<file path="config.mk">
export PLATFORM = asap7
export DESIGN_NAME = alu_ctrl_muldiv_flat
export DESIGN_NICKNAME = d
export VERILOG_FILES = /design/src/rtl/alu_ctrl_muldiv_if.sv /design/src/rtl/alu_ctrl_muldiv.sv /design/src/flat_wrapper.sv
export SDC_FILE = /design/constraint.sdc
export NUM_CORES = 1
export LEC_CHECK = 0
export BUFFER_PORTS_ARGS = -buffer_cell BUFx2_ASAP7_75t_R
export CAP_MARGIN = 20
export CORE_UTILIZATION = 45
export CORNER = TC
export CTS_CLUSTER_DIAMETER = 25
export DETAILED_ROUTE_END_ITERATION = 6
export PLACE_DENSITY = 0.62
export SLEW_MARGIN = 10
export SYNTH_ARGS = -nofsm -noshare
export SYNTH_HDL_FRONTEND = slang
export SYNTH_SLANG_ARGS = --single-unit
</file>
<file path="constraint.sdc">
# times in ps, capacitances in fF
create_clock -name clk -period 1040 [get_ports clk]
set_clock_uncertainty 10 [all_clocks]
set_input_delay 104 -clock clk [delete_from_list [all_inputs] [get_ports clk]]
set_output_delay 104 -clock clk [all_outputs]
set_load 2 [all_outputs]
</file>
<file path="src/rtl/alu_ctrl_muldiv_if.sv">
// Issue/result bus between main control, the ALU control block and the datapath.
// The master side drives the instruction fields and the slave side returns the controls.
interface alu_ctrl_muldiv_if #(
  parameter int WIDTH  = 32,
  parameter int CTRL_W = 3
);
  logic [1:0]        ALUOp;
  logic [5:0]        funct;
  logic              valid;
  logic [WIDTH-1:0]  rs_val;
  logic [WIDTH-1:0]  rt_val;
  logic [CTRL_W-1:0] ALU_control_out;
  logic [WIDTH-1:0]  hilo_out;
  logic              hilo_sel;
  logic              stall;
  logic              busy;
  logic              done;

  modport master (
    output ALUOp, funct, valid, rs_val, rt_val,
    input  ALU_control_out, hilo_out, hilo_sel, stall, busy, done
  );

  modport slave (
    input  ALUOp, funct, valid, rs_val, rt_val,
    output ALU_control_out, hilo_out, hilo_sel, stall, busy, done
  );
endinterface

</file>
<file path="src/rtl/alu_ctrl_muldiv.sv">
// ALU control decode plus an iterative multiply/divide engine with HI/LO registers.
// Mult/div take WIDTH cycles in RUN; a zero divisor completes on the next edge.
module alu_ctrl_muldiv #(
  parameter int WIDTH  = 32,
  parameter int CTRL_W = 3
) (
  input  logic             clk,
  input  logic             rst_n,
  alu_ctrl_muldiv_if.slave bus
);
  localparam int CNT_W = $clog2(WIDTH + 1);

  typedef enum logic [1:0] {IDLE, RUN, DONE} state_t;
  state_t state, state_nxt;

  logic [WIDTH-1:0] hi, lo, acc, sh, opb;
  logic [CNT_W-1:0] count;
  logic             is_div, neg_q, neg_r;

  logic [2:0] alu_code;
  always_comb begin
    alu_code = 3'b010;
    case (bus.ALUOp)
      2'b01: alu_code = 3'b110;
      2'b11: alu_code = 3'b111;
      2'b10: begin
        case (bus.funct)
          6'b100010: alu_code = 3'b110;
          6'b100100: alu_code = 3'b000;
          6'b100101: alu_code = 3'b001;
          6'b101010: alu_code = 3'b111;
          default:   alu_code = 3'b010;
        endcase
      end
      default: alu_code = 3'b010;
    endcase
  end
  assign bus.ALU_control_out = CTRL_W'(alu_code);

  logic rtype, op_mult, op_multu, op_div, op_divu, op_mfhi, op_mflo, op_mthi, op_mtlo;
  logic md_class, md_iter_op, can_issue, start, div0;
  assign rtype      = (bus.ALUOp == 2'b10);
  assign op_mult    = rtype && (bus.funct == 6'b011000);
  assign op_multu   = rtype && (bus.funct == 6'b011001);
  assign op_div     = rtype && (bus.funct == 6'b011010);
  assign op_divu    = rtype && (bus.funct == 6'b011011);
  assign op_mfhi    = rtype && (bus.funct == 6'b010000);
  assign op_mflo    = rtype && (bus.funct == 6'b010010);
  assign op_mthi    = rtype && (bus.funct == 6'b010001);
  assign op_mtlo    = rtype && (bus.funct == 6'b010011);
  assign md_iter_op = op_mult | op_multu | op_div | op_divu;
  assign md_class   = md_iter_op | op_mfhi | op_mflo | op_mthi | op_mtlo;
  assign can_issue  = (state != RUN);
  assign start      = bus.valid && md_iter_op && can_issue;
  assign div0       = (op_div | op_divu) && (bus.rt_val == '0);

  // Signed ops iterate on magnitudes; signs are reapplied on the final edge.
  logic             a_neg, b_neg;
  logic [WIDTH-1:0] a_mag, b_mag;
  assign a_neg = (op_mult | op_div) && bus.rs_val[WIDTH-1];
  assign b_neg = (op_mult | op_div) && bus.rt_val[WIDTH-1];
  assign a_mag = a_neg ? -bus.rs_val : bus.rs_val;
  assign b_mag = b_neg ? -bus.rt_val : bus.rt_val;

  logic [WIDTH:0]     m_sum, d_rem;
  logic [WIDTH-1:0]   d_diff, acc_step, sh_step, q_res, r_res, hi_res, lo_res;
  logic               d_ge;
  logic [2*WIDTH-1:0] prod_mag, prod;
  always_comb begin
    m_sum  = {1'b0, acc} + (sh[0] ? {1'b0, opb} : '0);
    d_rem  = {acc, sh[WIDTH-1]};
    d_ge   = (d_rem >= {1'b0, opb});
    d_diff = d_rem[WIDTH-1:0] - opb;
    if (is_div) begin
      acc_step = d_ge ? d_diff : d_rem[WIDTH-1:0];
      sh_step  = {sh[WIDTH-2:0], d_ge};
    end else begin
      acc_step = m_sum[WIDTH:1];
      sh_step  = {m_sum[0], sh[WIDTH-1:1]};
    end
    prod_mag = {acc_step, sh_step};
    prod     = neg_q ? -prod_mag : prod_mag;
    q_res    = neg_q ? -sh_step : sh_step;
    r_res    = neg_r ? -acc_step : acc_step;
    hi_res   = is_div ? r_res : prod[2*WIDTH-1:WIDTH];
    lo_res   = is_div ? q_res : prod[WIDTH-1:0];
  end

  always_ff @(posedge clk or negedge rst_n) begin
    if (!rst_n) state <= IDLE;
    else        state <= state_nxt;
  end

  always_comb begin
    state_nxt = state;
    case (state)
      IDLE, DONE: state_nxt = start ? (div0 ? DONE : RUN) : IDLE;
      RUN:        if (count == CNT_W'(1)) state_nxt = DONE;
      default:    state_nxt = IDLE;
    endcase
  end

  always_comb begin
    bus.busy     = (state == RUN);
    bus.done     = (state == DONE);
    bus.stall    = 1'b0;
    bus.hilo_sel = 1'b0;
    bus.hilo_out = '0;
    if (rst_n && bus.valid && md_class)
      bus.stall = (state == RUN) || (md_iter_op && !div0);
    if (rst_n && bus.valid && can_issue) begin
      if (op_mfhi) begin
        bus.hilo_sel = 1'b1;
        bus.hilo_out = hi;
      end else if (op_mflo) begin
        bus.hilo_sel = 1'b1;
        bus.hilo_out = lo;
      end
    end
  end

  always_ff @(posedge clk or negedge rst_n) begin
    if (!rst_n) begin
      hi     <= '0;
      lo     <= '0;
      acc    <= '0;
      sh     <= '0;
      opb    <= '0;
      count  <= '0;
      is_div <= 1'b0;
      neg_q  <= 1'b0;
      neg_r  <= 1'b0;
    end else if (start) begin
      if (div0) begin
        hi <= bus.rs_val;
        lo <= '1;
      end else begin
        acc    <= '0;
        sh     <= a_mag;
        opb    <= b_mag;
        count  <= CNT_W'(WIDTH);
        is_div <= op_div | op_divu;
        neg_q  <= a_neg ^ b_neg;
        neg_r  <= a_neg;
      end
    end else if (state == RUN) begin
      acc   <= acc_step;
      sh    <= sh_step;
      count <= count - CNT_W'(1);
      if (count == CNT_W'(1)) begin
        hi <= hi_res;
        lo <= lo_res;
      end
    end else if (bus.valid && can_issue) begin
      if (op_mthi) hi <= bus.rs_val;
      if (op_mtlo) lo <= bus.rs_val;
    end
  end
endmodule

</file>
<file path="src/flat_wrapper.sv">
// flat-port wrapper written by rule: the top's interface ports become plain ports
module alu_ctrl_muldiv_flat 
#(
  parameter int WIDTH  = 32,
  parameter int CTRL_W = 3
)
  (clk, rst_n, bus_ALUOp, bus_funct, bus_valid, bus_rs_val, bus_rt_val, bus_ALU_control_out, bus_hilo_out, bus_hilo_sel, bus_stall, bus_busy, bus_done);
  alu_ctrl_muldiv_if #(.WIDTH(WIDTH), .CTRL_W(CTRL_W)) bus_i ();
  input  logic clk;
  input  logic rst_n;
  input wire logic [$bits(bus_i.ALUOp)-1:0] bus_ALUOp;
  input wire logic [$bits(bus_i.funct)-1:0] bus_funct;
  input wire logic [$bits(bus_i.valid)-1:0] bus_valid;
  input wire logic [$bits(bus_i.rs_val)-1:0] bus_rs_val;
  input wire logic [$bits(bus_i.rt_val)-1:0] bus_rt_val;
  output wire logic [$bits(bus_i.ALU_control_out)-1:0] bus_ALU_control_out;
  output wire logic [$bits(bus_i.hilo_out)-1:0] bus_hilo_out;
  output wire logic [$bits(bus_i.hilo_sel)-1:0] bus_hilo_sel;
  output wire logic [$bits(bus_i.stall)-1:0] bus_stall;
  output wire logic [$bits(bus_i.busy)-1:0] bus_busy;
  output wire logic [$bits(bus_i.done)-1:0] bus_done;
  assign bus_i.ALUOp = bus_ALUOp;
  assign bus_i.funct = bus_funct;
  assign bus_i.valid = bus_valid;
  assign bus_i.rs_val = bus_rs_val;
  assign bus_i.rt_val = bus_rt_val;
  assign bus_ALU_control_out = bus_i.ALU_control_out;
  assign bus_hilo_out = bus_i.hilo_out;
  assign bus_hilo_sel = bus_i.hilo_sel;
  assign bus_stall = bus_i.stall;
  assign bus_busy = bus_i.busy;
  assign bus_done = bus_i.done;
  alu_ctrl_muldiv #(.WIDTH(WIDTH), .CTRL_W(CTRL_W)) u_core (.clk(clk), .rst_n(rst_n), .bus(bus_i));
endmodule
</file>
<file path="asap7_excerpts/config.mk">
# Excerpt of asap7/config.mk
# The design's config.mk overrides what is set with ?=.
export DONT_USE_CELLS          = *x1p*_ASAP7* *xp*_ASAP7*
export DONT_USE_CELLS          += SDF* ICG*
export IO_PLACER_H             ?= M4
export IO_PLACER_V             ?= M5
export PLACE_DENSITY ?= 0.60
export MIN_ROUTING_LAYER       ?= M2
export MIN_CLK_ROUTING_LAYER   ?= M4
export MAX_ROUTING_LAYER       ?= M7
</file>
<file path="asap7_excerpts/tech.lef">
# Excerpt of asap7/lef/asap7_tech_1x_201209.lef
LAYER M2
  TYPE ROUTING ;
  DIRECTION HORIZONTAL ;
  WIDTH 0.018 ;
  PITCH 0.045 0.036 ;
END M2
LAYER M3
  TYPE ROUTING ;
  DIRECTION VERTICAL ;
  PITCH 0.036 ;
  WIDTH 0.018 ;
END M3
LAYER M4
  TYPE ROUTING ;
  DIRECTION HORIZONTAL ;
  PITCH 0.048 ;
  WIDTH 0.024 ;
END M4
LAYER M5
  TYPE ROUTING ;
  DIRECTION VERTICAL ;
  PITCH 0.048 ;
  WIDTH 0.024 ;
END M5
LAYER M6
  TYPE ROUTING ;
  DIRECTION HORIZONTAL ;
  PITCH 0.064 ;
  WIDTH 0.032 ;
END M6
LAYER M7
  TYPE ROUTING ;
  DIRECTION VERTICAL ;
  PITCH 0.064 ;
  WIDTH 0.032 ;
  TYPE ROUTING ;
  DIRECTION VERTICAL ;
END M7
# Excerpt of asap7/lef/asap7sc7p5t_28_R_1x_220121a.lef
SITE asap7sc7p5t
  CLASS CORE ;
  SIZE 0.054 BY 0.270 ;
END asap7sc7p5t
</file>
<file path="asap7_excerpts/setRC.tcl">
# Excerpt of asap7/setRC.tcl
# Resistance in kohm and capacitance in fF, per um of wire. Final timing uses extracted values instead.
set_layer_rc -layer M2 -resistance 4.62311E-02 -capacitance 1.84542E-01
set_layer_rc -layer M3 -resistance 3.63251E-02 -capacitance 1.53955E-01
set_layer_rc -layer M4 -resistance 2.03083E-02 -capacitance 1.89434E-01
set_layer_rc -layer M5 -resistance 1.93005E-02 -capacitance 1.71593E-01
set_layer_rc -layer M6 -resistance 1.18619E-02 -capacitance 1.76146E-01
set_layer_rc -layer M7 -resistance 1.25311E-02 -capacitance 1.47030E-01
set_wire_rc -signal -resistance 3.23151E-02 -capacitance 1.73323E-01
set_wire_rc -clock -resistance 5.13971E-02 -capacitance 1.44549E-01
</file>
<file path="asap7_excerpts/cells.lib">
/* An excerpt, not the whole library; the values are those that the flow read. It holds, for a
   selection of cell families, the type with the most total area after synthesis of run 1. Some
   cells of the worst setup path after synthesis of run 1 are included. Delay tables are given for
   some arcs of that path, cut to the rows and columns near its slews and loads. Of an arc's
   conditions, only those that set its delay on the path are kept. Units and nominal conditions, the
   same in each file, are given once. Everything else is left out. */
/* asap7/lib/NLDM/asap7sc7p5t_AO_RVT_TT_nldm_211120.lib.gz */
library (asap7sc7p5t_AO_RVT_TT_nldm_211120) {
  delay_model : table_lookup;
  capacitive_load_unit (1,ff);
  leakage_power_unit : "1pW";
  time_unit : "1ps";
  voltage_unit : "1V";
  nom_temperature : 25;
  nom_voltage : 0.7;
  operating_conditions (PVT_0P7V_25C) {
    process : 1;
    temperature : 25;
    voltage : 0.7;
  }
  cell (AO21x1_ASAP7_75t_R) {
    area : 0.08748;
    leakage_power () {
      value : 121.333;
    }
    pin (Y) {
      direction : output;
      function : "(A1 * A2) + (B)";
    }
    pin (A1) {
      direction : input;
      capacitance : 0.556025;
    }
    pin (A2) {
      direction : input;
      capacitance : 0.57002;
    }
    pin (B) {
      direction : input;
      capacitance : 0.570737;
    }
  }
}
/* asap7/lib/NLDM/asap7sc7p5t_INVBUF_RVT_TT_nldm_220122.lib.gz */
library (asap7sc7p5t_INVBUF_RVT_TT_nldm_211120) {
  lu_table_template (delay_template_7x7_x1) {
    variable_1 : input_net_transition;
    variable_2 : total_output_net_capacitance;
  }
  cell (BUFx2_ASAP7_75t_R) {
    area : 0.0729;
    pin (Y) {
      direction : output;
      function : "A";
      timing () {
        related_pin : "A";
        timing_sense : positive_unate;
        timing_type : combinational;
        cell_rise (delay_template_7x7_x1) {
          index_1 ("10, 20, 40, 80");
          index_2 ("2.88, 5.76, 11.52");
          values ( \
            "22.2233, 28.3809, 39.8884", \
            "25.515, 31.5351, 43.0399", \
            "31.04, 37.1229, 48.6769", \
            "38.488, 44.615, 56.2311" \
          );
        }
      }
    }
    pin (A) {
      direction : input;
      capacitance : 0.534279;
    }
  }
}
/* asap7/lib/NLDM/asap7sc7p5t_OA_RVT_TT_nldm_211120.lib.gz */
library (asap7sc7p5t_OA_RVT_TT_nldm_211120) {
  lu_table_template (delay_template_7x7_x1) {
    variable_1 : input_net_transition;
    variable_2 : total_output_net_capacitance;
  }
  cell (OA21x2_ASAP7_75t_R) {
    area : 0.10206;
    pin (Y) {
      direction : output;
      function : "(A1 * B) + (A2 * B)";
      timing () {
        related_pin : "A2";
        timing_sense : positive_unate;
        timing_type : combinational;
        cell_rise (delay_template_7x7_x1) {
          index_1 ("10, 20, 40");
          index_2 ("1.44, 2.88");
          values ( \
            "21.9589, 25.6327", \
            "25.0815, 28.7889", \
            "30.4579, 34.2161" \
          );
        }
      }
    }
    pin (A1) {
      direction : input;
      capacitance : 0.554684;
    }
    pin (A2) {
      direction : input;
      capacitance : 0.584891;
    }
    pin (B) {
      direction : input;
      capacitance : 0.572654;
    }
  }
}
/* asap7/lib/NLDM/asap7sc7p5t_SEQ_RVT_TT_nldm_220123.lib */
library (asap7sc7p5t_SEQ_RVT_TT_nldm_220123) {
  lu_table_template (delay_template_7x7) {
    variable_1 : input_net_transition;
    variable_2 : total_output_net_capacitance;
  }
  cell (DFFASRHQNx1_ASAP7_75t_R) {
    area : 0.37908;
    leakage_power () {
      value : 288.555;
    }
    pin (QN) {
      direction : output;
      function : "IQN";
      timing () {
        related_pin : "CLK";
        timing_sense : non_unate;
        timing_type : rising_edge;
        cell_rise (delay_template_7x7) {
          index_1 ("5, 10, 20");
          index_2 ("0.72, 1.44");
          values ( \
            "51.286, 56.4726", \
            "53.0107, 58.1956", \
            "56.3661, 61.5683" \
          );
        }
      }
    }
    pin (CLK) {
      direction : input;
      capacitance : 0.462899;
    }
    pin (D) {
      direction : input;
      capacitance : 0.561679;
    }
    pin (RESETN) {
      direction : input;
      capacitance : 0.73979;
    }
    pin (SETN) {
      direction : input;
      capacitance : 1.07945;
    }
    ff (IQN,IQNN) {
      clear : "!SETN";
      clocked_on : "CLK";
      next_state : "!D";
      preset : "!RESETN";
    }
  }
}
/* asap7/lib/NLDM/asap7sc7p5t_SIMPLE_RVT_TT_nldm_211120.lib.gz */
library (asap7sc7p5t_SIMPLE_RVT_TT_nldm_211120) {
  lu_table_template (delay_template_7x7_x1) {
    variable_1 : input_net_transition;
    variable_2 : total_output_net_capacitance;
  }
  cell (AND2x2_ASAP7_75t_R) {
    area : 0.08748;
    leakage_power () {
      value : 149.786;
    }
    pin (Y) {
      direction : output;
      function : "(A * B)";
    }
    pin (A) {
      direction : input;
      capacitance : 0.483326;
    }
    pin (B) {
      direction : input;
      capacitance : 0.526322;
    }
  }
  cell (AND4x1_ASAP7_75t_R) {
    area : 0.10206;
    pin (Y) {
      direction : output;
      function : "(A * B * C * D)";
      timing () {
        related_pin : "D";
        timing_sense : positive_unate;
        timing_type : combinational;
        cell_rise (delay_template_7x7_x1) {
          index_1 ("20, 40");
          index_2 ("0.72, 1.44, 2.88");
          values ( \
            "32.0554, 36.2086, 43.1849", \
            "34.6562, 38.8643, 45.865" \
          );
        }
      }
    }
    pin (A) {
      direction : input;
      capacitance : 0.59462;
    }
    pin (B) {
      direction : input;
      capacitance : 0.552521;
    }
    pin (C) {
      direction : input;
      capacitance : 0.549304;
    }
    pin (D) {
      direction : input;
      capacitance : 0.567779;
    }
  }
  cell (FAx1_ASAP7_75t_R) {
    area : 0.20412;
    pin (CON) {
      direction : output;
      function : "(!A * !B) + (!A * !CI) + (!B * !CI)";
      timing () {
        related_pin : "B";
        timing_sense : negative_unate;
        timing_type : combinational;
        when : "(A * !CI)";
        cell_fall (delay_template_7x7_x1) {
          index_1 ("10, 20");
          index_2 ("1.44, 2.88");
          values ( \
            "21.5257, 29.8683", \
            "24.7767, 33.1976" \
          );
        }
      }
    }
    pin (SN) {
      direction : output;
      function : "(A * B * !CI) + (A * !B * CI) + (!A * B * CI) + (!A * !B * !CI)";
    }
    pin (A) {
      direction : input;
      capacitance : 1.82696;
    }
    pin (B) {
      direction : input;
      capacitance : 1.99671;
    }
    pin (CI) {
      direction : input;
      capacitance : 1.49446;
    }
  }
  cell (NAND2x1_ASAP7_75t_R) {
    area : 0.08748;
    leakage_power () {
      value : 91.2355;
    }
    pin (Y) {
      direction : output;
      function : "(!A) + (!B)";
    }
    pin (A) {
      direction : input;
      capacitance : 0.990183;
    }
    pin (B) {
      direction : input;
      capacitance : 0.990331;
    }
  }
  cell (OR2x2_ASAP7_75t_R) {
    area : 0.08748;
    pin (Y) {
      direction : output;
      function : "(A) + (B)";
      timing () {
        related_pin : "B";
        timing_sense : positive_unate;
        timing_type : combinational;
        cell_fall (delay_template_7x7_x1) {
          index_1 ("10, 20, 40");
          index_2 ("1.44, 2.88, 5.76");
          values ( \
            "24.0987, 27.5225, 33.2169", \
            "27.3217, 30.7461, 36.4453", \
            "33.2661, 36.7419, 42.4701" \
          );
        }
      }
    }
    pin (A) {
      direction : input;
      capacitance : 0.506717;
    }
    pin (B) {
      direction : input;
      capacitance : 0.520764;
    }
  }
  cell (XNOR2x2_ASAP7_75t_R) {
    area : 0.16038;
    leakage_power () {
      value : 236.537;
    }
    pin (Y) {
      direction : output;
      function : "(A * B) + (!A * !B)";
      timing () {
        related_pin : "B";
        timing_sense : negative_unate;
        timing_type : combinational;
        when : "!A";
        cell_rise (delay_template_7x7_x1) {
          index_1 ("5, 10");
          index_2 ("1.44, 2.88, 5.76");
          values ( \
            "28.2009, 31.5034, 37.5101", \
            "29.7374, 33.0178, 39.0257" \
          );
        }
      }
    }
    pin (A) {
      direction : input;
      capacitance : 0.972655;
    }
    pin (B) {
      direction : input;
      capacitance : 0.940348;
    }
  }
}
</file>
Yosys cells after proc, flatten, opt, wreduce, memory -nomap -nowiden --
Index checks and enable logic that the tools add are counted.
Word-level totals: ROM bits 0, bits of input ports 75, bits in writable memories 0, bits in latches 0, memories kept 0, word-level logic and storage cells 129, register bits 171
Operators by class: add/subtract/negate cells 8, reductions and logical operators 31, divide/modulo/power cells 0, bitwise gates (word level) 11, multiplexer cells 45, magnitude comparators 1, shift-type cells 0, $mul 0, equal/unequal tests 23
Operators with widths (number):
- $mux W32 | 31
- $neg A32 Y32 | 4
- $mux W64 | 1
- $neg A64 Y64 | 1
- $eq A6 B5 Y1 const B | 8
- $add A32 B33 Y33 | 1
- $ge A33 B32 Y1 | 1
- $logic_not A32 Y1 | 1
- $sub A32 B32 Y32 | 1
- $eq A6 B6 Y1 const B | 4
- $logic_and A1 B1 Y1 | 18
- $mux W6 | 3
- $pmux W3 S4 | 1
- $or A1 B1 Y1 | 9
- $pmux W3 S3 | 1
- $reduce_bool A3 Y1 | 3
- $reduce_and A4 Y1 | 2
- $eq A2 B2 Y1 const B | 3
- $eq A6 B1 Y1 const B | 1
- $mux W2 | 3
- $sub A6 B1 Y6 const B | 1
- $eq A2 B1 Y1 const B | 2
- $mux W1 | 4
- $ne A2 B1 Y1 const B | 2
- 11 further kinds | 13

Depth between registers and ports, before layout --
Gate-level depths: netlist of run 1.
depth in word-level cells 11, depth in mapped cells 23

Least setup slack after synthesis of run 1 --
OpenSTA, ideal clock, no wires.
kind register to register, start point reg u_core.sh[0], end point reg u_core.hi[28], data required time 1009.5 ps, path buffers 7, setup slack 232.4 ps, clock period less this slack 807.6 ps, arrival time 777.1 ps, stages on the path, launching flop included 24, setup time 20.5 ps, path through DFFASRHQNx1 > BUFx2 > BUFx2 > BUFx2 > BUFx2 > BUFx2 > BUFx2 > OR2x2 > FAx1 > OA211x2 > OR3x1 > AO21x1 > AND4x1 > OR2x2 > XNOR2x2 > OA211x2 > BUFx2 > AND4x1 > AND3x1 > AND4x1 > AND4x1 > OA21x2 > OR5x1 > AND3x1
Between the ends: cells in the longest elaborated chain, start to end 9, elaborated cells on any way between the ends 12, classes of those cells add/sub: 3; mux: 9
RTL lines:
- from (decl) | line alu_ctrl_muldiv.sv:16 | logic [WIDTH-1:0] hi, lo, acc, sh, opb;
- from (signal assigned) | line alu_ctrl_muldiv.sv:139 | sh <= a_mag;
- from (signal assigned) | line alu_ctrl_muldiv.sv:148 | sh <= sh_step;
- $mux W32 | line alu_ctrl_muldiv.sv:70 | m_sum = {1'b0, acc} + (sh[0] ? {1'b0, opb} : '0);
- $add A32 B33 Y33 | line alu_ctrl_muldiv.sv:70
- $mux W32 | line alu_ctrl_muldiv.sv:74 | if (is_div) begin
- $neg A64 Y64 / $neg A32 Y32 (equally long branches) | line alu_ctrl_muldiv.sv:82, alu_ctrl_muldiv.sv:84
- $mux W64 / $mux W32 (equally long branches) | line alu_ctrl_muldiv.sv:82, alu_ctrl_muldiv.sv:84
- $mux W32 * | line alu_ctrl_muldiv.sv:85 | hi_res = is_div ? r_res : prod[2*WIDTH-1:WIDTH];
- $mux W32 * | line alu_ctrl_muldiv.sv:150 | if (count == CNT_W'(1)) begin
- $mux W32 * | line alu_ctrl_muldiv.sv:146 | end else if (state == RUN) begin
- $mux W32 * | line alu_ctrl_muldiv.sv:133 | end else if (start) begin
- to (signal assigned) | line alu_ctrl_muldiv.sv:135 | hi <= bus.rs_val;
- to (signal assigned) | line alu_ctrl_muldiv.sv:151 | hi <= hi_res;
- to (signal assigned) | line alu_ctrl_muldiv.sv:155 | if (op_mthi) hi <= bus.rs_val;
- to (decl) | line alu_ctrl_muldiv.sv:16
Mark *: on every way between the ends. The rest lies on a longest branch, timed or not. The select of a mux whose other input is x is not followed. A chain may end at the register's enable or synchronous reset.

Worst setup path in the final report of run 1 --
start point in bus_rt_val[3], end point out bus_stall
Between the ends: cells in the longest elaborated chain, start to end 6
RTL lines:
- from (decl) | line flat_wrapper.sv:15 | input wire logic [$bits(bus_i.rt_val)-1:0] bus_rt_val;
- $logic_not A32 Y1 | line alu_ctrl_muldiv.sv:55 | assign div0 = (op_div | op_divu) && (bus.rt_val == '0);
- $logic_and A1 B1 Y1 | line alu_ctrl_muldiv.sv:55
- $logic_not A1 Y1 | line alu_ctrl_muldiv.sv:110 | bus.stall = (state == RUN) || (md_iter_op && !div0);
- $logic_and A1 B1 Y1 | line alu_ctrl_muldiv.sv:110
- $logic_or A1 B1 Y1 | line alu_ctrl_muldiv.sv:110
- $mux W1 | line alu_ctrl_muldiv.sv:109 | if (rst_n && bus.valid && md_class)
- to (decl) | line flat_wrapper.sv:19 | output wire logic [$bits(bus_i.stall)-1:0] bus_stall;
No other way between the ends.

The excerpt's cells in the synthesized netlist of run 1 --
Cells by type:
- DFFASRHQNx1 | number 171, total area 64.823 um2
- XNOR2x2 | number 164, total area 26.302 um2
- AO21x1 | number 269, total area 23.532 um2
- AND2x2 | number 180, total area 15.746 um2
- NAND2x1 | number 180, total area 15.746 um2
- OA21x2 | number 136, total area 13.880 um2
- BUFx2 | number 189, total area 13.778 um2
- AND4x1 | number 70, total area 7.144 um2
- OR2x2 | number 53, total area 4.636 um2
- FAx1 | number 2, total area 0.408 um2
- other types (30) | number 1004, total area 109.933 um2
- total | number 2418, total area 295.930 um2

Cell delays on the worst setup path before layout of run 1 --
OpenSTA, ideal clock, no wires.
Start of the path: kind register to register, launch clock arrival 0.0 ps
Arc by arc:
- DFFASRHQNx1 | timing arc CLK -> QN, transitions rise -> rise, input slew 0.0 ps, fanout 1, output load 0.53 fF, arc delay 48.2 ps, arrival at the output 48.2 ps
- BUFx2 | timing arc A -> Y, transitions rise -> rise, input slew 17.2 ps, fanout 5, output load 3.72 fF, arc delay 26.4 ps, arrival at the output 74.6 ps
- BUFx2 | timing arc A -> Y, transitions rise -> rise, input slew 20.3 ps, fanout 10, output load 8.65 fF, arc delay 37.4 ps, arrival at the output 112.0 ps
- BUFx2 | timing arc A -> Y, transitions rise -> rise, input slew 41.4 ps, fanout 10, output load 7.45 fF, arc delay 40.8 ps, arrival at the output 152.8 ps
- BUFx2 | timing arc A -> Y, transitions rise -> rise, input slew 36.7 ps, fanout 10, output load 7.35 fF, arc delay 39.4 ps, arrival at the output 192.2 ps
- BUFx2 | timing arc A -> Y, transitions rise -> rise, input slew 36.1 ps, fanout 10, output load 6.50 fF, arc delay 37.5 ps, arrival at the output 229.7 ps
- BUFx2 | timing arc A -> Y, transitions rise -> rise, input slew 32.5 ps, fanout 10, output load 7.90 fF, arc delay 39.3 ps, arrival at the output 269.0 ps
- OR2x2 | timing arc B -> Y, transitions rise -> rise, input slew 38.4 ps, fanout 1, output load 2.00 fF, arc delay 29.4 ps, arrival at the output 298.4 ps
- FAx1 | timing arc B -> CON, transitions rise -> fall, input slew 14.1 ps, fanout 4, output load 2.31 fF, arc delay 27.9 ps, arrival at the output 326.2 ps
- OA211x2 | timing arc A2 -> Y, transitions fall -> fall, input slew 49.0 ps, fanout 1, output load 0.59 fF, arc delay 42.6 ps, arrival at the output 368.8 ps
- OR3x1 | timing arc A -> Y, transitions fall -> fall, input slew 12.7 ps, fanout 4, output load 2.62 fF, arc delay 36.0 ps, arrival at the output 404.8 ps
- AO21x1 | timing arc A1 -> Y, transitions fall -> fall, input slew 24.4 ps, fanout 2, output load 1.01 fF, arc delay 26.8 ps, arrival at the output 431.6 ps
- AND4x1 | timing arc C -> Y, transitions fall -> fall, input slew 11.9 ps, fanout 5, output load 3.04 fF, arc delay 26.2 ps, arrival at the output 457.8 ps
- OR2x2 | timing arc B -> Y, transitions fall -> fall, input slew 23.5 ps, fanout 1, output load 0.84 fF, arc delay 26.9 ps, arrival at the output 484.7 ps
- XNOR2x2 | timing arc B -> Y, transitions fall -> rise, input slew 9.4 ps, fanout 1, output load 0.52 fF, arc delay 27.4 ps, arrival at the output 512.1 ps
- OA211x2 | timing arc A2 -> Y, transitions rise -> rise, input slew 8.7 ps, fanout 1, output load 0.53 fF, arc delay 24.0 ps, arrival at the output 536.1 ps
- BUFx2 | timing arc A -> Y, transitions rise -> rise, input slew 10.7 ps, fanout 6, output load 4.12 fF, arc delay 25.1 ps, arrival at the output 561.2 ps
- AND4x1 | timing arc C -> Y, transitions rise -> rise, input slew 22.0 ps, fanout 5, output load 2.64 fF, arc delay 42.3 ps, arrival at the output 603.5 ps
- AND3x1 | timing arc C -> Y, transitions rise -> rise, input slew 31.3 ps, fanout 4, output load 2.23 fF, arc delay 35.0 ps, arrival at the output 638.5 ps
- AND4x1 | timing arc D -> Y, transitions rise -> rise, input slew 25.8 ps, fanout 2, output load 1.11 fF, arc delay 35.0 ps, arrival at the output 673.6 ps
- AND4x1 | timing arc C -> Y, transitions rise -> rise, input slew 18.6 ps, fanout 2, output load 1.17 fF, arc delay 34.3 ps, arrival at the output 707.9 ps
- OA21x2 | timing arc A2 -> Y, transitions rise -> rise, input slew 19.0 ps, fanout 2, output load 1.57 fF, arc delay 25.1 ps, arrival at the output 733.0 ps
- OR5x1 | timing arc D -> Y, transitions rise -> rise, input slew 13.1 ps, fanout 1, output load 0.55 fF, arc delay 20.8 ps, arrival at the output 753.8 ps
- AND3x1 | timing arc B -> Y, transitions rise -> rise, input slew 10.2 ps, fanout 1, output load 0.56 fF, arc delay 23.3 ps, arrival at the output 777.1 ps
End of the path: arrival time 777.1 ps, data required time 1009.5 ps, setup slack 232.4 ps

==> results.json, run 1 <==
{
  "syn-instance-count": 2418,
  "cts_max_level": 4,
  "seq_area_frac_synth": 0.219,
  "drv_slew": 0,
  "syn_to_final_growth_pct": 6.83,
  "fp.coreArea_um2": 650,
  "wl_mm": 8.67,
  "yosysWarnings": 1,
  "synthTopCellsByArea": "DFFASRHQNx1, XNOR2x2, AO21x1",
  "post-route-util": 0.487,
  "synthSimpleGateAreaFrac": 0.249,
  "route.m3.wl_mm": 3.98,
  "num_rows": 94,
  "ys_ff_latch": 171,
  "cts_buffers": 17,
  "avgSynthCellArea_um2": 0.122,
  "cts_setup_buffers": 0,
  "hold_viol": 0,
  "synth_top_area_frac": 0.219,
  "track_usage": 0.133,
  "status": "complete, no violations",
  "nNetsFinal": 2630,
  "irDropWorstVdd_mv": 2.22,
  "path_clk_slew_ps": 24,
  "dieHeight_um": 27.6,
  "ys_dominant_reg_cell": "DFFASRHQNx1",
  "fin_setup_tns_ps": 0,
  "gp_congestion": 0.632,
  "hold_ws_ps": 16.2,
  "drv_cap": 0,
  "max_slew_margin": 0.0302,
  "synth_xor_area_frac": 0.132,
  "clock.fmax_mhz": 1120,
  "ctsLongestPathBuffers": 2,
  "cts_tree": "built",
  "grt_setup_unrepaired": "no",
  "portBuffers": 113,
  "root_buffer": "BUFx8",
  "grt_pass1_wl_mm": 12.7,
  "dr.pass1.iters": 4,
  "clock_latency_ps": 93,
  "drtIter0Drc": 751,
  "drc_errors": 0,
  "ys_types": 40,
  "path_class": "input port to output port",
  "fill_cells": 3546,
  "dp_slack_ps": 109,
  "vias": 25100,
  "p_leak_nw": 245,
  "synth.cell_area_um2": 296,
  "overflow": 0,
  "power_w": 0.00205,
  "setup-violations-final": 0,
  "num_io_pins": 114,
  "grt_max_degree": 79,
  "clock-sinks": 171,
  "synth_top_area_cell": "DFFASRHQNx1",
  "dp_hpwl_mm": 6.57,
  "hold_path.class": "input port to async pin",
  "worstPathRequired_ps": 926,
  "start_kind": "input port",
  "synth-compound-area-share": 0.318,
  "synth_common_cells": "AO21x1, BUFx2, AND2x2, NAND2x1, DFFASRHQNx1",
  "diodes": 0,
  "setup_slack_ps": 146,
  "first_global_vias": 21100,
  "path_max_fanout": 31,
  "die_x_um": 27.6,
  "finalCritPeriodShare": 0.860,
  "viasPerCell": 8.96,
  "wl_m2_mm": 3.38,
  "tightest_slew_ps": 310,
  "power_density_nw_per_um2": 6470,
  "m4_length_mm": 1.12,
  "synthAdderAreaFrac": 0.0111,
  "period_needed_ps": 894,
  "cp-end-kind": "output port",
  "yosysMostFrequentCell": "AO21x1",
  "die_area_um2": 764,
  "initial_utilization": 0.456,
  "async_flop_share": 1.00,
  "drive_above_1_share": 0.380,
  "arrival_ps": 780,
  "drt.antenna.violating_nets": 0,
  "synth_comb_area_leader": "compound AO/OA/AOI/OAI gates",
  "routedWlPerCell_um": 3.09
}
[worst max-delay path, stage by stage]
cell and delay (ps):
BUFx2 20, OR5x1 60, OR4x1 53, OR4x1 53, OR4x1 50, OR3x1 45
OR5x1 62, OR3x1 41, OR3x1 44, OR3x1 52, OR5x1 56, BUFx3 47
AO21x1 35, AND4x1 22, BUFx2 25
[what timing repair did]
item,in CTS,in global routing
hold buffers,0,1
resized for setup,0,0
endpoints found under the hold margin,0,1
[through the flow]
stage	area, um2	std cells
2_1_floorplan	303	2588
4_1_cts	316	2801
6_report	316	2802
3_3_place_gp	307	2769
5_1_grt	316	2802
3_5_place_dp	307	2769
[worst paths after layout]
kind,startpoint,end,slack [ps],depth (start not counted)
worst max-delay path,bus_rt_val[3],bus_stall,146,15
worst min register to register,u_core.hi[7],u_core.hi[7],48,1
min in group clk,bus_rt_val[0],u_core.opb[0],48,3
max in group asynchronous,rst_n,u_core.count[3],823,3
worst max register to register,u_core.acc[28],u_core.hi[24],178,16
worst min-delay path,rst_n,u_core.sh[5],16,2
[logic make-up (layout without fill, tap and decap cells)]
logic type	count (synthesis)	after routing
AOI/OAI and AO/OA	829	829
and+or+nand+nor	802	802
buffers and inverters	347	325
xor gates and xnor gates	244	244
DFF	171	171
adders and majority gates	24	24
other	1	171
[layout by cell type (no fill, tap or decap), types with 23 or more instances in the layout]
cell type    count
NAND2x1        180
AND4x1          70
AND3x1         113
OR4x1           26
OA21x2         136
XOR2x2          80
OAI22x1         42
OR2x2           53
NOR2x1          72
AOI21x1         54
OAI21x1         32
TIEHIx1        171
DFFASRHQNx1    171
AND2x2         180
AO21x1         268
XNOR2x2        164
OA211x2        126
OR3x1           64
BUFx2          113
BUFx3           23
AO32x1          56
INVx1          151
[layout make-up]
type,instances,area [um2],area share
repair buffers,140,10.8,0.0342
inverters,153,6.72,0.0213
tie cells,171,7.48,0.0237
clock inverters,15,3.99,0.0126
well taps,236,6.88,0.0218
multi-input cells,1899,210,0.665
clock buffers,17,5.31,0.0168
flip-flops and latches,171,64.8,0.205
[flip-flops by register name, summed over array words and instances (netlist names)]
name	count
u_core.lo	32
u_core.is_div	1
u_core.state	2
u_core.neg_r	1
u_core.neg_q	1
u_core.count	6
u_core.acc	32
u_core.hi	32
u_core.opb	32
u_core.sh	32
[routing by layer]
layer,up-vias,GRT usage
M1,8756,-
M2,14200,0.344
M3,2000,0.248
M4,168,0.0370
M5,2,0.0237
M6,0,0
M7,-,0
[where the power goes]
group / total (W) / switching [W] / internal [W]
Combinational: 0.00137 / 0.000724 / 0.000647
Clock: 0.000244 / 0.000118 / 0.000126
Sequential: 0.000430 / 0.000136 / 0.000294
Note: power is estimated with default switching activity, not from simulation.
==> run 2: changes to the inputs <==
--- a/config.mk
+++ b/config.mk
@@ -7,11 +7,11 @@
 export LEC_CHECK = 0
 export BUFFER_PORTS_ARGS = -buffer_cell BUFx2_ASAP7_75t_R
 export CAP_MARGIN = 20
-export CORE_UTILIZATION = 45
+export CORE_UTILIZATION = 40
 export CORNER = TC
 export CTS_CLUSTER_DIAMETER = 25
 export DETAILED_ROUTE_END_ITERATION = 6
-export PLACE_DENSITY = 0.62
+export PLACE_DENSITY = 0.56
 export SLEW_MARGIN = 10
 export SYNTH_ARGS = -nofsm -noshare
 export SYNTH_HDL_FRONTEND = slang
==> results.json, run 2 (synthesis results as in run 1) <==
{
  "layout_commonest_cell": "AO21x1",
  "drt.antenna.violating_nets": 0,
  "path_clk_slew_ps": 24,
  "grt_setup_unrepaired": "no",
  "drc_errors": 0,
  "drv_cap": 0,
  "hold_buffers": 0,
  "cts_tree": "built",
  "track_usage": 0.121,
  "dr.pass1.iters": 4,
  "top_layer": "M5",
  "fin_setup_tns_ps": 0,
  "path_max_fanout": 31,
  "grt_max_degree": 98,
  "clock.fmax_mhz": 1120,
  "reg2regPathDepth": 15,
  "vias": 24900,
  "fp.coreArea_um2": 733,
  "clock_latency_ps": 92,
  "die_x_um": 29.2,
  "tightest_slew_ps": 259,
  "dp_slack_ps": 94.2,
  "start_kind": "input port",
  "portBuffers": 113,
  "clock-sinks": 171,
  "cts_setup_buffers": 0,
  "period_needed_ps": 893,
  "gp_congestion": 0.620,
  "die_area_um2": 853,
  "grt_pass1_wl_mm": 12.9,
  "first_global_vias": 21100,
  "syn_to_final_growth_pct": 7.12,
  "routedWlPerCell_um": 3.16,
  "hold_path.class": "input port to async pin",
  "ctsLongestPathBuffers": 2,
  "power_density_nw_per_um2": 6460,
  "initial_utilization": 0.404,
  "arrival_ps": 779,
  "status": "complete, no violations",
  "route.m3.wl_mm": 4.13,
  "viasPerCell": 8.85,
  "drive_above_1_share": 0.380,
  "wl_mm": 8.89,
  "cts_repair_resize_count": 0,
  "root_buffer": "BUFx8",
  "irDropWorstVdd_mv": 2.62,
  "drv_slew": 0,
  "p_leak_nw": 245,
  "fill_cells": 3860,
  "setup_slack_ps": 147,
  "cts_max_level": 4,
  "finalCritPeriodShare": 0.858,
  "drtIter0Drc": 728,
  "cts_buffers": 17,
  "layout_common_cells": "AO21x1, NAND2x1, AND2x2",
  "setup-violations-final": 0,
  "overflow": 0,
  "worstPathRequired_ps": 926,
  "diodes": 0,
  "max_slew_margin": 0.189,
  "cp-end-kind": "output port",
  "dp_hpwl_mm": 6.76,
  "num_io_pins": 114,
  "num_rows": 100,
  "wl_m2_mm": 3.58,
  "dieHeight_um": 29.2,
  "hold_viol": 0,
  "path_class": "input port to output port",
  "nNetsFinal": 2630,
  "m4_length_um": 985
}
run 2: final cells by class:
type	count	area [um2]	share of cell area
Tie cell	171	7.48	0.0236
Sequential cell	171	64.8	0.204
Tap cell	251	7.32	0.0231
Multi-Input combinational cell	1899	210	0.663
Clock buffer	17	5.31	0.0167
Inverter	153	6.72	0.0212
Clock inverter	15	4.34	0.0137
Timing Repair Buffer	140	10.9	0.0343
run 2: metrics by stage:
| step | utilization | instance area (um2) | instances | hold WS [ps] | total power [W] |
|---|---|---|---|---|---|
| CTS | 0.432 | 317 | 2817 | 14.8 | 0.00203 |
| finish | 0.432 | 317 | 2817 | 6.23 | 0.00205 |
| detailed placement | 0.419 | 307 | 2785 | 48.6 | 0.00178 |
| global route | 0.432 | 317 | 2817 | 8.71 | 0.00211 |
| floorplan | - | 303 | 2588 | 46.0 | 0.00160 |
| global placement | 0.419 | 307 | 2785 | 48.2 | 0.00178 |
run 2: final timing paths:
check | from | to | slack, ps
max in group asynchronous | rst_n | u_core.opb[31] | 836
worst max register to register | u_core.acc[4] | u_core.hi[14] | 186
worst min-delay path | rst_n | u_core.sh[14] | 6
worst max-delay path | bus_rt_val[3] | bus_stall | 147
worst min register to register | u_core.hi[22] | u_core.hi[22] | 47
min in group clk | bus_rt_val[0] | u_core.opb[0] | 46
run 2: where the power goes:
part | internal [W] | switching [W]
Combinational | 0.000646 | 0.000727
Clock | 0.000126 | 0.000119
Sequential | 0.000294 | 0.000134
run 2: routing by layer:
metal	global-route usage	vias to the layer above
M7	0	-
M6	0	0
M5	0.0221	0
M4	0.0330	157
M3	0.231	1771
M2	0.308	14200
M1	-	8756
run 2: critical path, cell delays in order:
cell and delay (ps):
BUFx2 19, OR5x1 59, OR4x1 53, OR4x1 53
OR4x1 49, OR3x1 44, OR5x1 63, OR3x1 42
OR3x1 44, OR3x1 49, OR5x1 57, BUFx3 45
AO21x1 35, AND4x1 23, BUFx2 25
==> run 3: changes to the inputs <==
==> constraint.sdc (replaced) <==
# times in ps, capacitances in fF
create_clock -name clk -period 1085 [get_ports clk]
set_clock_uncertainty 10 [all_clocks]
set_input_delay 108.5 -clock clk [delete_from_list [all_inputs] [get_ports clk]]
set_output_delay 108.5 -clock clk [all_outputs]
set_load 2 [all_outputs]
==> results.json, run 3 (synthesis results as in run 1) <==
{
  "wl_m2_mm": 3.71,
  "reg2regPathDepth": 16,
  "final_cell_area_um2": 317,
  "ctsLongestPathBuffers": 2,
  "drt.antenna.violating_nets": 0,
  "drv_cap": 0,
  "drc_errors": 0,
  "start_kind": "input port",
  "worstPathRequired_ps": 1134,
  "grt_pass1_wl_mm": 12.9,
  "slowest_delay_ps": 107,
  "status": "complete, no violations",
  "portBuffers": 113,
  "p_leak_nw": 246,
  "path_buf_inv": 1,
  "syn_to_final_growth_pct": 7.11,
  "dr.pass1.iters": 4,
  "drv_slew": 0,
  "layout_commonest_cell": "AO21x1",
  "m4_length_um": 959,
  "power_density_nw_per_um2": 6220,
  "crit_top_cell": "OR3x1",
  "nNetsFinal": 2629,
  "hold_ws_ps": 20.0,
  "fp.coreArea_um2": 733,
  "max_slew_margin": 0.232,
  "clock.fmax_mhz": 1130,
  "grt_setup_unrepaired": "no",
  "path_max_fanout": 31,
  "crit_path_start": "bus_rt_val[3]",
  "place_area_um2": 307,
  "tightest_slew_ps": 246,
  "initial_utilization": 0.404,
  "wl_mm": 8.91,
  "path_clk_slew_ps": 17,
  "die_x_um": 29.2,
  "diodes": 0,
  "irDropWorstVdd_mv": 2.42,
  "slowest_stage": "NOR3x1",
  "cts_repair_resize_count": 0,
  "path_cells": "BUFx2 -> OR5x1 -> OR4x1 -> OR4x1 -> OR4x1 -> OR3x1 -> OR5x1 -> OR3x1 -> OR3x1 -> OR3x1 -> OR5x1 -> AND2x2 -> NOR3x1 -> OA21x2 -> OA21x2 -> AO21x1",
  "route.m3.wl_mm": 4.06,
  "drive_above_1_share": 0.379,
  "clock_latency_ps": 88,
  "reg2reg_from": "u_core.acc[4]",
  "clock-sinks": 171,
  "overflow": 0,
  "dieHeight_um": 29.2,
  "path_class": "input port to flip-flop",
  "rrSetupSlack_ps": 272,
  "viasPerCell": 8.97,
  "num_io_pins": 114,
  "cts_max_level": 4,
  "cts_buffers": 17,
  "first_global_vias": 21100,
  "cts_tree": "built",
  "cts_setup_buffers": 0,
  "cp-end-kind": "flip-flop",
  "setup-violations-final": 0,
  "cp_top_family": "simple AND/OR/NAND/NOR gates",
  "die_area_um2": 853,
  "finalCritPeriodShare": 0.816,
  "gp_congestion": 0.611,
  "root_buffer": "BUFx8",
  "period_needed_ps": 885,
  "arrival_ps": 934,
  "layout_common_cells": "AO21x1, NAND2x1, AND2x2",
  "dp_hpwl_mm": 6.79,
  "track_usage": 0.122,
  "hold_buffers": 0,
  "fin_setup_tns_ps": 0,
  "cp.depth": 16,
  "grt_max_degree": 68,
  "hold_viol": 0,
  "hold_path.class": "input port to async pin",
  "num_rows": 100,
  "drtIter0Drc": 637,
  "routedWlPerCell_um": 3.16,
  "vias": 25300
}
==> run 3: cell count changes in the layout (fill, tap and decap cells not counted) <==
cell,previous run,this run
INVx11,0,2
BUFx3,23,20
CKINVDCx6p67,1,0
BUFx6f,4,5
CKINVDCx8,2,1
BUFx24,0,1
INVx13,3,2
INVx8,0,1
==> run 3: final cells by class <==
type / instances / area (um2)
fill: 3736 / 416
inverter: 153 / 6.72
clock buffer: 17 / 5.31
tap: 251 / 7.32
timing repair buffer: 139 / 11.2
clock inverter: 15 / 3.98
tie: 171 / 7.48
sequential: 171 / 64.8
multi-input combinational: 1899 / 210
==> run 3: per-stage QoR <==
| step | std cells | total power (W) | util | setup slack, ps |
|---|---|---|---|---|
| final | 2816 | 0.00197 | 0.432 | 200 |
| after global routing | 2816 | 0.00203 | 0.432 | 181 |
| after floorplan | 2588 | 0.00154 | - | 277 |
| after CTS | 2815 | 0.00195 | 0.432 | 199 |
| after global placement | 2783 | 0.00171 | 0.419 | 127 |
| after detailed placement | 2783 | 0.00172 | 0.419 | 119 |
==> run 3: worst reg2reg max path, delay by kind of cell, from the launching register on <==
| family | cells | stage delay (ps) |
|---|---|---|
| AOI/OAI and AO/OA | 6 | 281 |
| buffers and inverters | 2 | 101 |
| DFF | 1 | 101 |
| and+or+nand+nor | 8 | 300 |
==> run 3: where the power goes <==
part / total (W) / switching (W) / internal (W)
registers: 0.000411 / 0.000129 / 0.000282
clock network: 0.000236 / 0.000115 / 0.000121
logic: 0.00132 / 0.000699 / 0.000624
==> run 3: path summary, 6_finish.rpt <==
kind                             endpoint
max reg2reg                 u_core.hi[28]
min reg2reg                  u_core.hi[8]
min in group clk             u_core.hi[8]
max in group asynchronous  u_core.opb[29]
min                          u_core.sh[6]
max                         u_core.hi[31]
==> run 3: per-layer routing <==
layer  up-vias  global-route usage  part of all wire
M1        8754                   -                 -
M2       14500               0.317              0.42
M3        1856               0.227              0.46
M4         171              0.0293              0.11
M5           0              0.0230             0.020
M6           0                   0                 0
M7           -                   0                 0
